--- config.mk ---
export PLATFORM = ihp-sg13g2
export DESIGN_NAME = pipeline_control_flat
export DESIGN_NICKNAME = d
export VERILOG_FILES = /design/src/rtl/pipeline_control_if.sv /design/src/rtl/pipeline_control.sv /design/src/flat_wrapper.sv
export SDC_FILE = /design/constraint.sdc
export NUM_CORES = 1
export LEC_CHECK = 0
export BUFFER_PORTS_ARGS = -buffer_cell sg13g2_buf_2
export CAP_MARGIN = 20
export CORE_MARGIN = 20
export CORE_UTILIZATION = 25
export DETAILED_ROUTE_END_ITERATION = 7
export SYNTH_ARGS = -nofsm -noshare
export SYNTH_HDL_FRONTEND = slang
export SYNTH_SLANG_ARGS = --single-unit
--- constraint.sdc ---
create_clock -name i_Clock -period 3.1 [get_ports i_Clock]
set_clock_uncertainty 0.1 [all_clocks]
set_input_delay 0.62 -clock i_Clock [delete_from_list [all_inputs] [get_ports i_Clock]]
set_output_delay 0.62 -clock i_Clock [all_outputs]
set_load 0.01 [all_outputs]
--- src/rtl/pipeline_control_if.sv ---
// Pipeline sequencer bundle: hazard/status inputs from the stage modules
// and enable/valid/forward/status outputs back to them.
interface pipeline_control_if #(
    parameter int NUM_STAGES = 5,
    parameter int REG_ADDR_W = 5
);
    logic                  i_FetchValid;
    logic [REG_ADDR_W-1:0] i_ID_Rs1;
    logic [REG_ADDR_W-1:0] i_ID_Rs2;
    logic                  i_ID_UsesRs1;
    logic                  i_ID_UsesRs2;
    logic [REG_ADDR_W-1:0] i_EX_Rs1;
    logic [REG_ADDR_W-1:0] i_EX_Rs2;
    logic [REG_ADDR_W-1:0] i_EX_Rd;
    logic                  i_EX_RegWrite;
    logic                  i_EX_IsLoad;
    logic [REG_ADDR_W-1:0] i_MEM_Rd;
    logic                  i_MEM_RegWrite;
    logic [REG_ADDR_W-1:0] i_WB_Rd;
    logic                  i_WB_RegWrite;
    logic                  i_MEM_Busy;
    logic                  i_Redirect;

    logic                  o_PCEnable;
    logic [NUM_STAGES-1:0] o_StageEnable;
    logic [NUM_STAGES-1:0] o_StageValid;
    logic [1:0]            o_FwdA;
    logic [1:0]            o_FwdB;
    logic                  o_Stall;
    logic                  o_MemTimeout;
    logic [31:0]           o_RetiredCount;
    logic [31:0]           o_StallCycles;

    // Sequencer side
    modport master (
        input  i_FetchValid, i_ID_Rs1, i_ID_Rs2, i_ID_UsesRs1, i_ID_UsesRs2,
        input  i_EX_Rs1, i_EX_Rs2, i_EX_Rd, i_EX_RegWrite, i_EX_IsLoad,
        input  i_MEM_Rd, i_MEM_RegWrite, i_WB_Rd, i_WB_RegWrite,
        input  i_MEM_Busy, i_Redirect,
        output o_PCEnable, o_StageEnable, o_StageValid, o_FwdA, o_FwdB,
        output o_Stall, o_MemTimeout, o_RetiredCount, o_StallCycles
    );

    // Datapath / stage side
    modport slave (
        output i_FetchValid, i_ID_Rs1, i_ID_Rs2, i_ID_UsesRs1, i_ID_UsesRs2,
        output i_EX_Rs1, i_EX_Rs2, i_EX_Rd, i_EX_RegWrite, i_EX_IsLoad,
        output i_MEM_Rd, i_MEM_RegWrite, i_WB_Rd, i_WB_RegWrite,
        output i_MEM_Busy, i_Redirect,
        input  o_PCEnable, o_StageEnable, o_StageValid, o_FwdA, o_FwdB,
        input  o_Stall, o_MemTimeout, o_RetiredCount, o_StallCycles
    );
endinterface

--- src/rtl/pipeline_control.sv ---
// Pipeline sequencer: stage valids/enables, interlocks, forwarding, MEM hang watch.
// Optional perf counters built when PIPELINE_PERF_COUNTERS_EN is defined.
module pipeline_control #(
    parameter int NUM_STAGES  = 5,
    parameter int REG_ADDR_W  = 5,
    parameter int MEM_TIMEOUT = 15
) (
    input  logic                 i_Clock,
    input  logic                 i_Reset_n,
    pipeline_control_if.master   bus
);
    localparam int LAST = NUM_STAGES - 1;
    localparam int MEMS = NUM_STAGES - 2;
    localparam int TW   = $clog2(MEM_TIMEOUT + 1);
    localparam logic [TW-1:0] TMAX = TW'(MEM_TIMEOUT);

    logic [NUM_STAGES-1:1] vld_q;
    logic [NUM_STAGES-1:0] vld;
    logic                  busy;
    logic                  redirect;
    logic                  hazard;
    logic                  load_use;
    logic                  stall;
    logic                  rs1_hit;
    logic                  rs2_hit;
    logic                  mem_ok;
    logic                  wb_ok;
    logic [NUM_STAGES-1:0] en;
    logic                  pc_en;
    logic [TW-1:0]         to_cnt;
    logic [TW-1:0]         to_nxt;
    logic                  to_flag;

    assign vld = {vld_q, bus.i_FetchValid};

    // A busy MEM stage overrides everything; redirect then beats load-use.
    assign busy     = bus.i_MEM_Busy;
    assign redirect = ~busy & bus.i_Redirect & vld[2];

    assign rs1_hit = bus.i_ID_UsesRs1 & (bus.i_ID_Rs1 == bus.i_EX_Rd);
    assign rs2_hit = bus.i_ID_UsesRs2 & (bus.i_ID_Rs2 == bus.i_EX_Rd);
    assign hazard  = vld[1] & vld[2] & bus.i_EX_IsLoad & bus.i_EX_RegWrite
                   & (|bus.i_EX_Rd) & (rs1_hit | rs2_hit);
    assign load_use = hazard & ~busy & ~redirect;
    assign stall    = busy | load_use;

    // Combinational load enables for PC and the inter-stage registers.
    always_comb begin
        en    = '1;
        pc_en = 1'b1;
        unique case (1'b1)
            busy: begin
                en[LAST-1:0] = '0;
                pc_en        = 1'b0;
            end
            load_use: begin
                en[1:0] = 2'b00;
                pc_en   = 1'b0;
            end
            default: ;
        endcase
    end

    // Stage valid bits: hold, squash or shift depending on the cycle's event.
    always_ff @(posedge i_Clock or negedge i_Reset_n) begin
        if (!i_Reset_n) begin
            vld_q <= '0;
        end else begin
            unique case (1'b1)
                busy: begin
                    vld_q[LAST] <= 1'b0;
                end
                redirect: begin
                    vld_q[1] <= 1'b0;
                    vld_q[2] <= 1'b0;
                    for (int k = 3; k < NUM_STAGES; k++)
                        vld_q[k] <= vld[k-1];
                end
                load_use: begin
                    vld_q[2] <= 1'b0;
                    for (int k = 3; k < NUM_STAGES; k++)
                        vld_q[k] <= vld[k-1];
                end
                default: begin
                    for (int k = 1; k < NUM_STAGES; k++)
                        vld_q[k] <= vld[k-1];
                end
            endcase
        end
    end

    // EX operand bypass: the younger MEM result wins over WB.
    assign mem_ok = vld[MEMS] & bus.i_MEM_RegWrite & (|bus.i_MEM_Rd);
    assign wb_ok  = vld[LAST] & bus.i_WB_RegWrite & (|bus.i_WB_Rd);

    assign bus.o_FwdA = (mem_ok && bus.i_MEM_Rd == bus.i_EX_Rs1) ? 2'b01 :
                        (wb_ok  && bus.i_WB_Rd  == bus.i_EX_Rs1) ? 2'b10 :
                                                                   2'b00;
    assign bus.o_FwdB = (mem_ok && bus.i_MEM_Rd == bus.i_EX_Rs2) ? 2'b01 :
                        (wb_ok  && bus.i_WB_Rd  == bus.i_EX_Rs2) ? 2'b10 :
                                                                   2'b00;

    assign to_nxt = (to_cnt == TMAX) ? to_cnt : to_cnt + 1'b1;

    // Saturating busy-run counter with a sticky hang flag.
    always_ff @(posedge i_Clock or negedge i_Reset_n) begin
        if (!i_Reset_n) begin
            to_cnt  <= '0;
            to_flag <= 1'b0;
        end else if (busy) begin
            to_cnt <= to_nxt;
            if (to_nxt == TMAX)
                to_flag <= 1'b1;
        end else begin
            to_cnt <= '0;
        end
    end

`ifdef PIPELINE_PERF_COUNTERS_EN
    logic [31:0] ret_q;
    logic [31:0] stl_q;

    // Free-running retire and stall counters, wrapping at 2^32.
    always_ff @(posedge i_Clock or negedge i_Reset_n) begin
        if (!i_Reset_n) begin
            ret_q <= '0;
            stl_q <= '0;
        end else begin
            ret_q <= ret_q + {31'd0, vld[LAST]};
            stl_q <= stl_q + {31'd0, stall};
        end
    end

    assign bus.o_RetiredCount = ret_q;
    assign bus.o_StallCycles  = stl_q;
`else
    assign bus.o_RetiredCount = '0;
    assign bus.o_StallCycles  = '0;
`endif

    assign bus.o_PCEnable    = pc_en;
    assign bus.o_StageEnable = en;
    assign bus.o_StageValid  = vld;
    assign bus.o_Stall       = stall;
    assign bus.o_MemTimeout  = to_flag;

endmodule

--- src/flat_wrapper.sv ---
// flat-port wrapper written by rule: the top's interface ports become plain ports
module pipeline_control_flat 
#(
    parameter int NUM_STAGES  = 5,
    parameter int REG_ADDR_W  = 5,
    parameter int MEM_TIMEOUT = 15
)
  (i_Clock, i_Reset_n, bus_i_FetchValid, bus_i_ID_Rs1, bus_i_ID_Rs2, bus_i_ID_UsesRs1, bus_i_ID_UsesRs2, bus_i_EX_Rs1, bus_i_EX_Rs2, bus_i_EX_Rd, bus_i_EX_RegWrite, bus_i_EX_IsLoad, bus_i_MEM_Rd, bus_i_MEM_RegWrite, bus_i_WB_Rd, bus_i_WB_RegWrite, bus_i_MEM_Busy, bus_i_Redirect, bus_o_PCEnable, bus_o_StageEnable, bus_o_StageValid, bus_o_FwdA, bus_o_FwdB, bus_o_Stall, bus_o_MemTimeout, bus_o_RetiredCount, bus_o_StallCycles);
  pipeline_control_if #(.NUM_STAGES(NUM_STAGES), .REG_ADDR_W(REG_ADDR_W)) bus_i ();
  input  logic i_Clock;
  input  logic i_Reset_n;
  input wire logic [$bits(bus_i.i_FetchValid)-1:0] bus_i_FetchValid;
  input wire logic [$bits(bus_i.i_ID_Rs1)-1:0] bus_i_ID_Rs1;
  input wire logic [$bits(bus_i.i_ID_Rs2)-1:0] bus_i_ID_Rs2;
  input wire logic [$bits(bus_i.i_ID_UsesRs1)-1:0] bus_i_ID_UsesRs1;
  input wire logic [$bits(bus_i.i_ID_UsesRs2)-1:0] bus_i_ID_UsesRs2;
  input wire logic [$bits(bus_i.i_EX_Rs1)-1:0] bus_i_EX_Rs1;
  input wire logic [$bits(bus_i.i_EX_Rs2)-1:0] bus_i_EX_Rs2;
  input wire logic [$bits(bus_i.i_EX_Rd)-1:0] bus_i_EX_Rd;
  input wire logic [$bits(bus_i.i_EX_RegWrite)-1:0] bus_i_EX_RegWrite;
  input wire logic [$bits(bus_i.i_EX_IsLoad)-1:0] bus_i_EX_IsLoad;
  input wire logic [$bits(bus_i.i_MEM_Rd)-1:0] bus_i_MEM_Rd;
  input wire logic [$bits(bus_i.i_MEM_RegWrite)-1:0] bus_i_MEM_RegWrite;
  input wire logic [$bits(bus_i.i_WB_Rd)-1:0] bus_i_WB_Rd;
  input wire logic [$bits(bus_i.i_WB_RegWrite)-1:0] bus_i_WB_RegWrite;
  input wire logic [$bits(bus_i.i_MEM_Busy)-1:0] bus_i_MEM_Busy;
  input wire logic [$bits(bus_i.i_Redirect)-1:0] bus_i_Redirect;
  output wire logic [$bits(bus_i.o_PCEnable)-1:0] bus_o_PCEnable;
  output wire logic [$bits(bus_i.o_StageEnable)-1:0] bus_o_StageEnable;
  output wire logic [$bits(bus_i.o_StageValid)-1:0] bus_o_StageValid;
  output wire logic [$bits(bus_i.o_FwdA)-1:0] bus_o_FwdA;
  output wire logic [$bits(bus_i.o_FwdB)-1:0] bus_o_FwdB;
  output wire logic [$bits(bus_i.o_Stall)-1:0] bus_o_Stall;
  output wire logic [$bits(bus_i.o_MemTimeout)-1:0] bus_o_MemTimeout;
  output wire logic [$bits(bus_i.o_RetiredCount)-1:0] bus_o_RetiredCount;
  output wire logic [$bits(bus_i.o_StallCycles)-1:0] bus_o_StallCycles;
  assign bus_i.i_FetchValid = bus_i_FetchValid;
  assign bus_i.i_ID_Rs1 = bus_i_ID_Rs1;
  assign bus_i.i_ID_Rs2 = bus_i_ID_Rs2;
  assign bus_i.i_ID_UsesRs1 = bus_i_ID_UsesRs1;
  assign bus_i.i_ID_UsesRs2 = bus_i_ID_UsesRs2;
  assign bus_i.i_EX_Rs1 = bus_i_EX_Rs1;
  assign bus_i.i_EX_Rs2 = bus_i_EX_Rs2;
  assign bus_i.i_EX_Rd = bus_i_EX_Rd;
  assign bus_i.i_EX_RegWrite = bus_i_EX_RegWrite;
  assign bus_i.i_EX_IsLoad = bus_i_EX_IsLoad;
  assign bus_i.i_MEM_Rd = bus_i_MEM_Rd;
  assign bus_i.i_MEM_RegWrite = bus_i_MEM_RegWrite;
  assign bus_i.i_WB_Rd = bus_i_WB_Rd;
  assign bus_i.i_WB_RegWrite = bus_i_WB_RegWrite;
  assign bus_i.i_MEM_Busy = bus_i_MEM_Busy;
  assign bus_i.i_Redirect = bus_i_Redirect;
  assign bus_o_PCEnable = bus_i.o_PCEnable;
  assign bus_o_StageEnable = bus_i.o_StageEnable;
  assign bus_o_StageValid = bus_i.o_StageValid;
  assign bus_o_FwdA = bus_i.o_FwdA;
  assign bus_o_FwdB = bus_i.o_FwdB;
  assign bus_o_Stall = bus_i.o_Stall;
  assign bus_o_MemTimeout = bus_i.o_MemTimeout;
  assign bus_o_RetiredCount = bus_i.o_RetiredCount;
  assign bus_o_StallCycles = bus_i.o_StallCycles;
  pipeline_control #(.NUM_STAGES(NUM_STAGES), .REG_ADDR_W(REG_ADDR_W), .MEM_TIMEOUT(MEM_TIMEOUT)) u_core (.i_Clock(i_Clock), .i_Reset_n(i_Reset_n), .bus(bus_i));
endmodule
==> results of run 1 <==
-- cells by family (layout without fill, tap and decap cells) --
family                    Yosys count  after routing  share of synthesized area [%]
and+or+nand+nor                    35             35                          19.05
other                               2             65                         0.7619
DFF                                 9              9                          23.14
buffers and inverters              74             71                          27.71
muxes                               1              1                         0.9524
AOI/OAI and AO/OA                  11             11                          5.522
xor gates and xnor gates           30             30                          22.86
-- worst max-delay path, cell delays in order --
cell and delay [ns]:
buf_2 0.07, xor2_1 0.11, nor4_2 0.14, a22oi_1 0.11, o21ai_1 0.18, inv_1 0.09
buf_2 0.10
-- layout make-up --
type | count | share of cell area [%]
clock buffers | 3 | 1.762
clock inverters | 1 | 0.2203
inverters | 5 | 1.101
multi-input cells | 77 | 37.30
flip-flops and latches | 9 | 17.84
tie cells | 65 | 19.09
repair buffers | 62 | 22.69
-- stage by stage --
step,total power [mW],hold slack (ns),area (um^2)
floorplan,0.2396,0.1842,2362
detailed placement,0.2659,0.1747,2422
global placement,0.2652,0.1728,2422
finish,0.3297,0.1899,2471
global route,0.3475,0.2126,2471
CTS,0.3273,0.1963,2471
-- where the power goes --
part	internal, mW	total, mW	switching (mW)
clock network	0.0364	0.0625	0.0258
logic	0.0426	0.0949	0.0523
registers	0.167	0.172	0.00569
total	0.246	0.330	0.0838
-- layout by cell type (no fill, tap or decap) --
master / n
a21o_1: 1
buf_2: 61
a22oi_1: 1
xor2_1: 20
nor3_1: 4
nand2b_1: 2
buf_4: 3
xnor2_1: 10
nand2_1: 3
dfrbpq_1: 9
nand3_1: 8
or4_1: 2
mux2_1: 1
and2_1: 3
o21ai_1: 5
nor4_1: 5
and4_1: 1
nor2b_1: 2
nor4_2: 2
tiehi: 1
nor2_1: 2
buf_1: 1
inv_1: 6
nor2b_2: 1
tielo: 64
a21oi_1: 4
-- flip-flops by register name, summed over array words and instances, names as in the netlist --
signal	count
u_core.bus.o_MemTimeout	1
u_core.vld_q	4
u_core.to_cnt	4
-- layer usage --
metal	up-vias	track usage [%]	wire, um
Metal4	0	0	21
Metal5	-	0	0
Metal1	519	-	-
Metal3	4	7.267	2481
Metal2	370	10.62	2958
-- final timing paths --
kind,startpoint,endpoint,slack [ns],cells after the start
max,bus_i_EX_Rd[2],bus_o_StageEnable[1],0.96,7
min,u_core.bus.o_MemTimeout,u_core.bus.o_MemTimeout,0.19,2
max reg2reg,u_core.vld_q[2],u_core.vld_q[1],1.94,5
min reg2reg,u_core.bus.o_MemTimeout,u_core.bus.o_MemTimeout,0.19,2
max in group asynchronous,i_Reset_n,u_core.to_cnt[1],2.12,2
min in group asynchronous,i_Reset_n,u_core.vld_q[1],0.55,1
==> impl_metrics.toml, run 1 <==
[sta]
grt_setup_unrepaired = "false"
max_slew_margin_pct = 92.05
drv_fanout = 0
fin_setup_tns_ns = 0
layout_setup_ws_ns = 0.9636
fin_crit_ns = 2.136
finalMaxSlewViolations = 0
fmax_mhz = 468.1
finalHoldViolations = 0
fin_crit_sh_pct = 68.92
final-setup-viol-count = 0
worst_pin_slew_ns = 0.1993

[cells_and_area]
areaGrowthSynthToFinish_pct = 29.71
regArea_um2 = 440.9
utilization_pct = 34.20
multi_input_area_um2 = 921.7
nFillCells = 496
diodes = 0
drive_above_1_share_pct = 30.18
final_nets = 269
fin_cells = 222

[drt]
firstDrtPassIters = 2
route.vias.total = 893
vias_per_cell = 4.023
drt_wl_total_um = 5461
detail-route-antenna-nets = 0
wl_per_cell_um = 24.60
route.detailed.drc = 0
drtIter0Drc = 24

[run_status]
status = "finished, final reports clean"

[power]
vdd_drop_max_uv = 835.0
p_per_area_nw_per_um2 = 133.4
p_leak_nw = 303.6

[placed_design]
pre_cts_slack_ns = 0.9529
post-dp-hpwl_um = 5109
finalWeightedCongestion = 0.5744
dp.cells = 218
portBuffers = 61

[clock_tree]
ctsResizeCount = 0
cts_setup_buffers = 0
cts_buffer_depth = 2
cts-htree-levels = 1
cts_tree = "built"
clock_latency_ns = 0.17
path_clk_slew_ns = 0.03
cts_buffers = 3
root_buffer = "buf_4"
cts-hold-fix-buffers = 0
clock_sink_count = 9

[synth]
synth_top_area_cell = "buf_1"
synthTopCellsByArea = "buf_1, dfrbpq_1, xor2_1"
syn_inst = 162
ys.flop_type = "dfrbpq_1"
ys_types = 24
synthesis.area_um2 = 1905
yosysMostFrequentCell = "buf_1"
synth_top_area_share_pct = 26.29
synth_area_per_cell_um2 = 11.76
ys_seq_area_share_pct = 23.14
synth_common_cells = "buf_1, xor2_1, xnor2_1"
ys.warnings.count = 1
yosys_register_bits = 9

[setup_path]
setup.worst_path.class = "in2out"
crit_arrival_ns = 1.42
end_kind = "primary output"
crit_path_start_kind = "primary input"
critPathMaxFanout = 3
cp.required_ns = 2.38

[floorplan]
num_io_pins = 127
dieWidth_um = 127.3
die_height_um = 127.3
num_rows = 22
tap-cell-count = 0
dieArea_um2 = 16200
core_area_um2 = 7225
start_util_pct = 26.37

[global_route]
grt_max_degree = 9
grt_pass1_wl_um = 7336
antenna_found_initial = 0
overflow = 0
grtUsageTotal_pct = 4.370
grt_pass1_vias = 1017

[job]
drv_cap = 0

[min_path]
hold_path.class = "reg2reg"
Power figures use the tool's default switching activity.
==> run 2: changes to the inputs <==
clock period = 2.1 ns   (was 3.1 ns; I/O delays follow)
==> impl_metrics.toml, run 2 (synthesis results as in run 1) <==
[run_status]
status = "finished, final reports clean"

[setup_path]
r2r_slack_ns = 0.93
r2r-start = "u_core.vld_q[2]"
r2r_end = "u_core.vld_q[1]"
worst-path-buf-inv = 3
setup.worst_path.class = "in2out"
worstPathCellList = "buf_2 -> xor2_1 -> nor4_2 -> a22oi_1 -> o21ai_1 -> inv_1 -> buf_2"
cpMostUsedCell = "buf_2"
end_kind = "primary output"
critPathMaxStageDelay_ns = 0.18
critPathMaxFanout = 3
r2r_cells = 5
crit_slowest_cell = "o21ai_1"
cp.required_ns = 1.58
cp_top_family = "compound AO/OA/AOI/OAI gates"
crit_path_start_kind = "primary input"
crit_arrival_ns = 1.23

[power]
p_leak_nw = 301.2
p_per_area_nw_per_um2 = 196.3
fin_total_pwr_mw = 0.4850
vdd_drop_max_uv = 762.3

[floorplan]
dieWidth_um = 127.3
start_util_pct = 26.37
die_height_um = 127.3
tap-cell-count = 0
num_io_pins = 127
core_area_um2 = 7225
num_rows = 22
dieArea_um2 = 16200

[placed_design]
finalWeightedCongestion = 0.5744
portBuffers = 61
dp.cells = 218
placed_area_um2 = 2422
post-dp-hpwl_um = 5141

[clock_tree]
root_buffer = "buf_4"
ctsResizeCount = 0
cts_tree = "built"
path_clk_slew_ns = 0.04
clock_latency_ns = 0.16
clock_sink_count = 9
cts-hold-fix-buffers = 0
cts_buffers = 3
cts-htree-levels = 1
cts_setup_buffers = 0
cts_buffer_depth = 2

[global_route]
grt_pass1_wl_um = 7351
overflow = 0
grtUsageTotal_pct = 4.357
antenna_found_initial = 0
grt_max_degree = 9
grt_pass1_vias = 999

[cells_and_area]
nFillCells = 510
regArea_um2 = 440.9
diodes = 0
mostFrequentLayoutCell = "tielo"
areaGrowthSynthToFinish_pct = 29.71
final_nets = 269
final_cell_mix = "tielo, buf_2, xor2_1, xnor2_1, dfrbpq_1"
post-route-cell-area_um2 = 2471
drive_above_1_share_pct = 30.18
multi_input_area_um2 = 921.7
fin_cells = 222
utilization_pct = 34.20

[drt]
route.detailed.drc = 0
drtIter0Drc = 22
firstDrtPassIters = 4
route.vias.total = 908
wl_per_cell_um = 24.61
vias_per_cell = 4.090
detail-route-antenna-nets = 0
drt_wl_total_um = 5463

[job]
drv_cap = 0

[sta]
grt_setup_unrepaired = "false"
drv_fanout = 0
finalHoldViolations = 0
fmax_mhz = 571.1
fin_crit_sh_pct = 83.38
fin_setup_tns_ns = 0
fin_crit_ns = 1.751
worst_pin_slew_ns = 0.1874
finalMaxSlewViolations = 0
final-setup-viol-count = 0
max_slew_margin_pct = 92.53

[min_path]
hold_path.class = "reg2reg"
holdPathEnd = "u_core.bus.o_MemTimeout"
whs_path_depth = 2
hold_start = "u_core.bus.o_MemTimeout"
## run 2: cell counts in the layout (fill, tap and decap cells not counted)
Identical to the previous run, type by type.
## run 2: how the worst max path moves through the flow
stage	to	slack [ns]	startpoint	cells past startpoint
finish	bus_o_PCEnable	0.35	bus_i_EX_Rd[2]	7
detailed placement	bus_o_StageEnable[0]	0.34	bus_i_EX_Rd[2]	7
floorplan	bus_o_StageEnable[0]	0.41	bus_i_ID_Rs1[2]	6
global route	bus_o_FwdB[1]	0.26	bus_i_WB_Rd[4]	7
CTS	bus_o_StageEnable[0]	0.34	bus_i_EX_Rd[2]	7
global placement	bus_o_FwdB[1]	0.36	bus_i_WB_Rd[4]	7
## run 2: power breakdown
part | internal, mW | switching (mW)
Clock | 0.0537 | 0.0367
Combinational | 0.0629 | 0.0772
Sequential | 0.246 | 0.00820
Total | 0.363 | 0.122
## run 2: tightest hold or removal path: stages, from the launching register on
cell and delay (ns):
dfrbpq_1 0.18, inv_1 0.03, o21ai_1 0.04
## run 2: metrics by stage
stage / worst slack (ns) / hold slack, ns
after detailed placement: 0.3434 / 0.1726
after CTS: 0.3396 / 0.1832
after global routing: 0.2601 / 0.2053
final: 0.3490 / 0.1804
after floorplan: 0.4079 / 0.1842
after global placement: 0.3589 / 0.1728
## run 2: cell type report
type                    instances  area share, %
clock inverters                 1         0.2203
flip-flops and latches          9          17.84
clock buffers                   3          1.762
inverters                       5          1.101
tie cells                      65          19.09
repair buffers                 62          22.69
multi-input cells              77          37.30
## run 2: layer usage
layer   global-route usage, %  vias to the layer above  part of all wire [%]  wire length (um)
Metal2                  10.50                      386                    54              2932
Metal3                  7.312                        2                    46              2515
Metal1                      -                      520                     -                 -
Metal4                      0                        0                  0.27                15
Metal5                      0                        -                     0                 0
==> run 3: changes to the inputs <==
clock period = 1.5 ns   (was 2.1 ns; I/O delays follow)
==> impl_metrics.toml, run 3 (synthesis results as in run 1) <==
[placed_design]
post-dp-hpwl_um = 5313
finalWeightedCongestion = 0.5726
pre_cts_slack_ns = -0.01297
placed_area_um2 = 2451
portBuffers = 61

[drt]
drtIter0Drc = 28
vias_per_cell = 4.067
dr_wl_metal3_um = 2554
top_layer = "Metal4"
drt_wl_total_um = 5975
wl_per_cell_um = 24.90
route.detailed.drc = 0
detail-route-antenna-nets = 0
drt-metal2-wl_um = 3374
firstDrtPassIters = 4
route.vias.total = 976
dr_wl_metal4_um = 46

[setup_path]
critPathMaxStageDelay_ns = 0.16
cp.required_ns = 1.10
crit_path_start_kind = "primary input"
endpoint = "bus_o_PCEnable"
r2r-start = "u_core.vld_q[1]"
r2r_slack_ns = 0.10
worst-path-stages = 7
r2r_end = "u_core.vld_q[1]"
critPathMaxFanout = 3
end_kind = "primary output"
crit_arrival_ns = 1.08
r2r_cells = 10
setup.worst_path.class = "in2out"
worstPathCellList = "buf_16 -> xor2_1 -> nor4_2 -> a22oi_1 -> o21ai_1 -> inv_1 -> buf_2"
cp_top_family = "compound AO/OA/AOI/OAI gates"
critPathLaunch = "bus_i_EX_Rd[2]"
crit_slowest_cell = "o21ai_1"
worst-path-buf-inv = 3

[power]
vdd_drop_max_uv = 1847
p_per_area_nw_per_um2 = 261.6
p_leak_nw = 291.1

[global_route]
antenna_found_initial = 0
overflow = 0
grt_pass1_wl_um = 8157
grt_max_degree = 8
grtUsageTotal_pct = 4.810
grt_pass1_vias = 1097

[floorplan]
core_area_um2 = 7225
num_io_pins = 127
dieArea_um2 = 16200
die_height_um = 127.3
dieWidth_um = 127.3
start_util_pct = 26.37
num_rows = 22
tap-cell-count = 0

[sta]
max_slew_margin_pct = 92.13
layout_setup_ws_ns = 0.02495
grt_setup_unrepaired = "true"
fin_crit_sh_pct = 98.34
finalHoldViolations = 0
finalMaxSlewViolations = 0
drv_fanout = 0
fmax_mhz = 677.9
worst_pin_slew_ns = 0.1973
final-setup-viol-count = 0
fin_crit_ns = 1.475

[clock_tree]
clock_latency_ns = 0.17
path_clk_slew_ns = 0.04
cts_buffer_depth = 2
cts_tree = "built"
clock_sink_count = 9
cts-hold-fix-buffers = 0
cts_buffers = 3
root_buffer = "buf_4"
cts-htree-levels = 1

[cells_and_area]
utilization_pct = 37.27
final_nets = 287
post-route-cell-area_um2 = 2693
diodes = 0
nFillCells = 491
mostFrequentLayoutCell = "tielo"
regArea_um2 = 444.5
final_cell_mix = "tielo, buf_2, xor2_1, buf_1, xnor2_1"
areaGrowthSynthToFinish_pct = 41.33
multi_input_area_um2 = 958.0
drive_above_1_share_pct = 30.42

[job]
drv_cap = 0

[min_path]
hold_path.class = "reg2reg"

[run_status]
status = "finished, final reports clean"
[run 3: cell types whose count changed in the layout (fill, tap and decap cells not counted), sizes merged]
cell / previous run / this run
buf: 65 / 83
[run 3: area by class of cell]
cell class | instances | area share, %
multi-input combinational | 77 | 35.58
timing repair buffer | 80 | 27.56
tie | 65 | 17.52
sequential | 9 | 16.51
clock buffer | 3 | 1.617
inverter | 5 | 1.011
clock inverter | 1 | 0.2022
[run 3: worst min-delay path, stage by stage, from the launching register on]
cell and delay, ns:
dfrbpq_1 0.18, inv_1 0.03, o21ai_1 0.04
[run 3: how the worst min path moves through the flow]
| stage | end | from | slack [ns] | cells past startpoint |
|---|---|---|---|---|
| floorplan | u_core.bus.o_MemTimeout | u_core.bus.o_MemTimeout | 0.18 | 2 |
| global placement | u_core.bus.o_MemTimeout | u_core.bus.o_MemTimeout | 0.17 | 2 |
| detailed placement | u_core.bus.o_MemTimeout | u_core.bus.o_MemTimeout | 0.18 | 2 |
| CTS | u_core.bus.o_MemTimeout | u_core.bus.o_MemTimeout | 0.19 | 2 |
| global route | u_core.bus.o_MemTimeout | u_core.bus.o_MemTimeout | 0.22 | 2 |
| finish | u_core.bus.o_MemTimeout | u_core.bus.o_MemTimeout | 0.18 | 2 |
[run 3: where the power goes]
part	internal [mW]	switching, mW	total (mW)
clock	0.0752	0.0540	0.129
combinational	0.100	0.116	0.216
sequential	0.347	0.0121	0.359
total	0.522	0.182	0.705
[run 3: stage by stage]
step / power [mW] / instances / hold WS (ns) / setup TNS, ns
finish: 0.7045 / 240 / 0.1828 / 0
floorplan: 0.4952 / 225 / 0.1842 / 0
global placement: 0.5496 / 222 / 0.1742 / -0.001337
global route: 0.7419 / 240 / 0.2206 / -0.1712
CTS: 0.6922 / 241 / 0.1879 / 0
detailed placement: 0.5527 / 222 / 0.1762 / -0.01297
[run 3: per-layer routing]
metal	GRT usage, %	vias up
Metal5	0	-
Metal4	0	0
Metal3	7.445	17
Metal2	12.42	401
Metal1	-	558
[run 3: repair_timing]
action,4_1_cts,5_1_grt
pin swaps,5,7
gates resized for setup,2,7
setup buffers,15,1
endpoints found under the setup margin,4,8
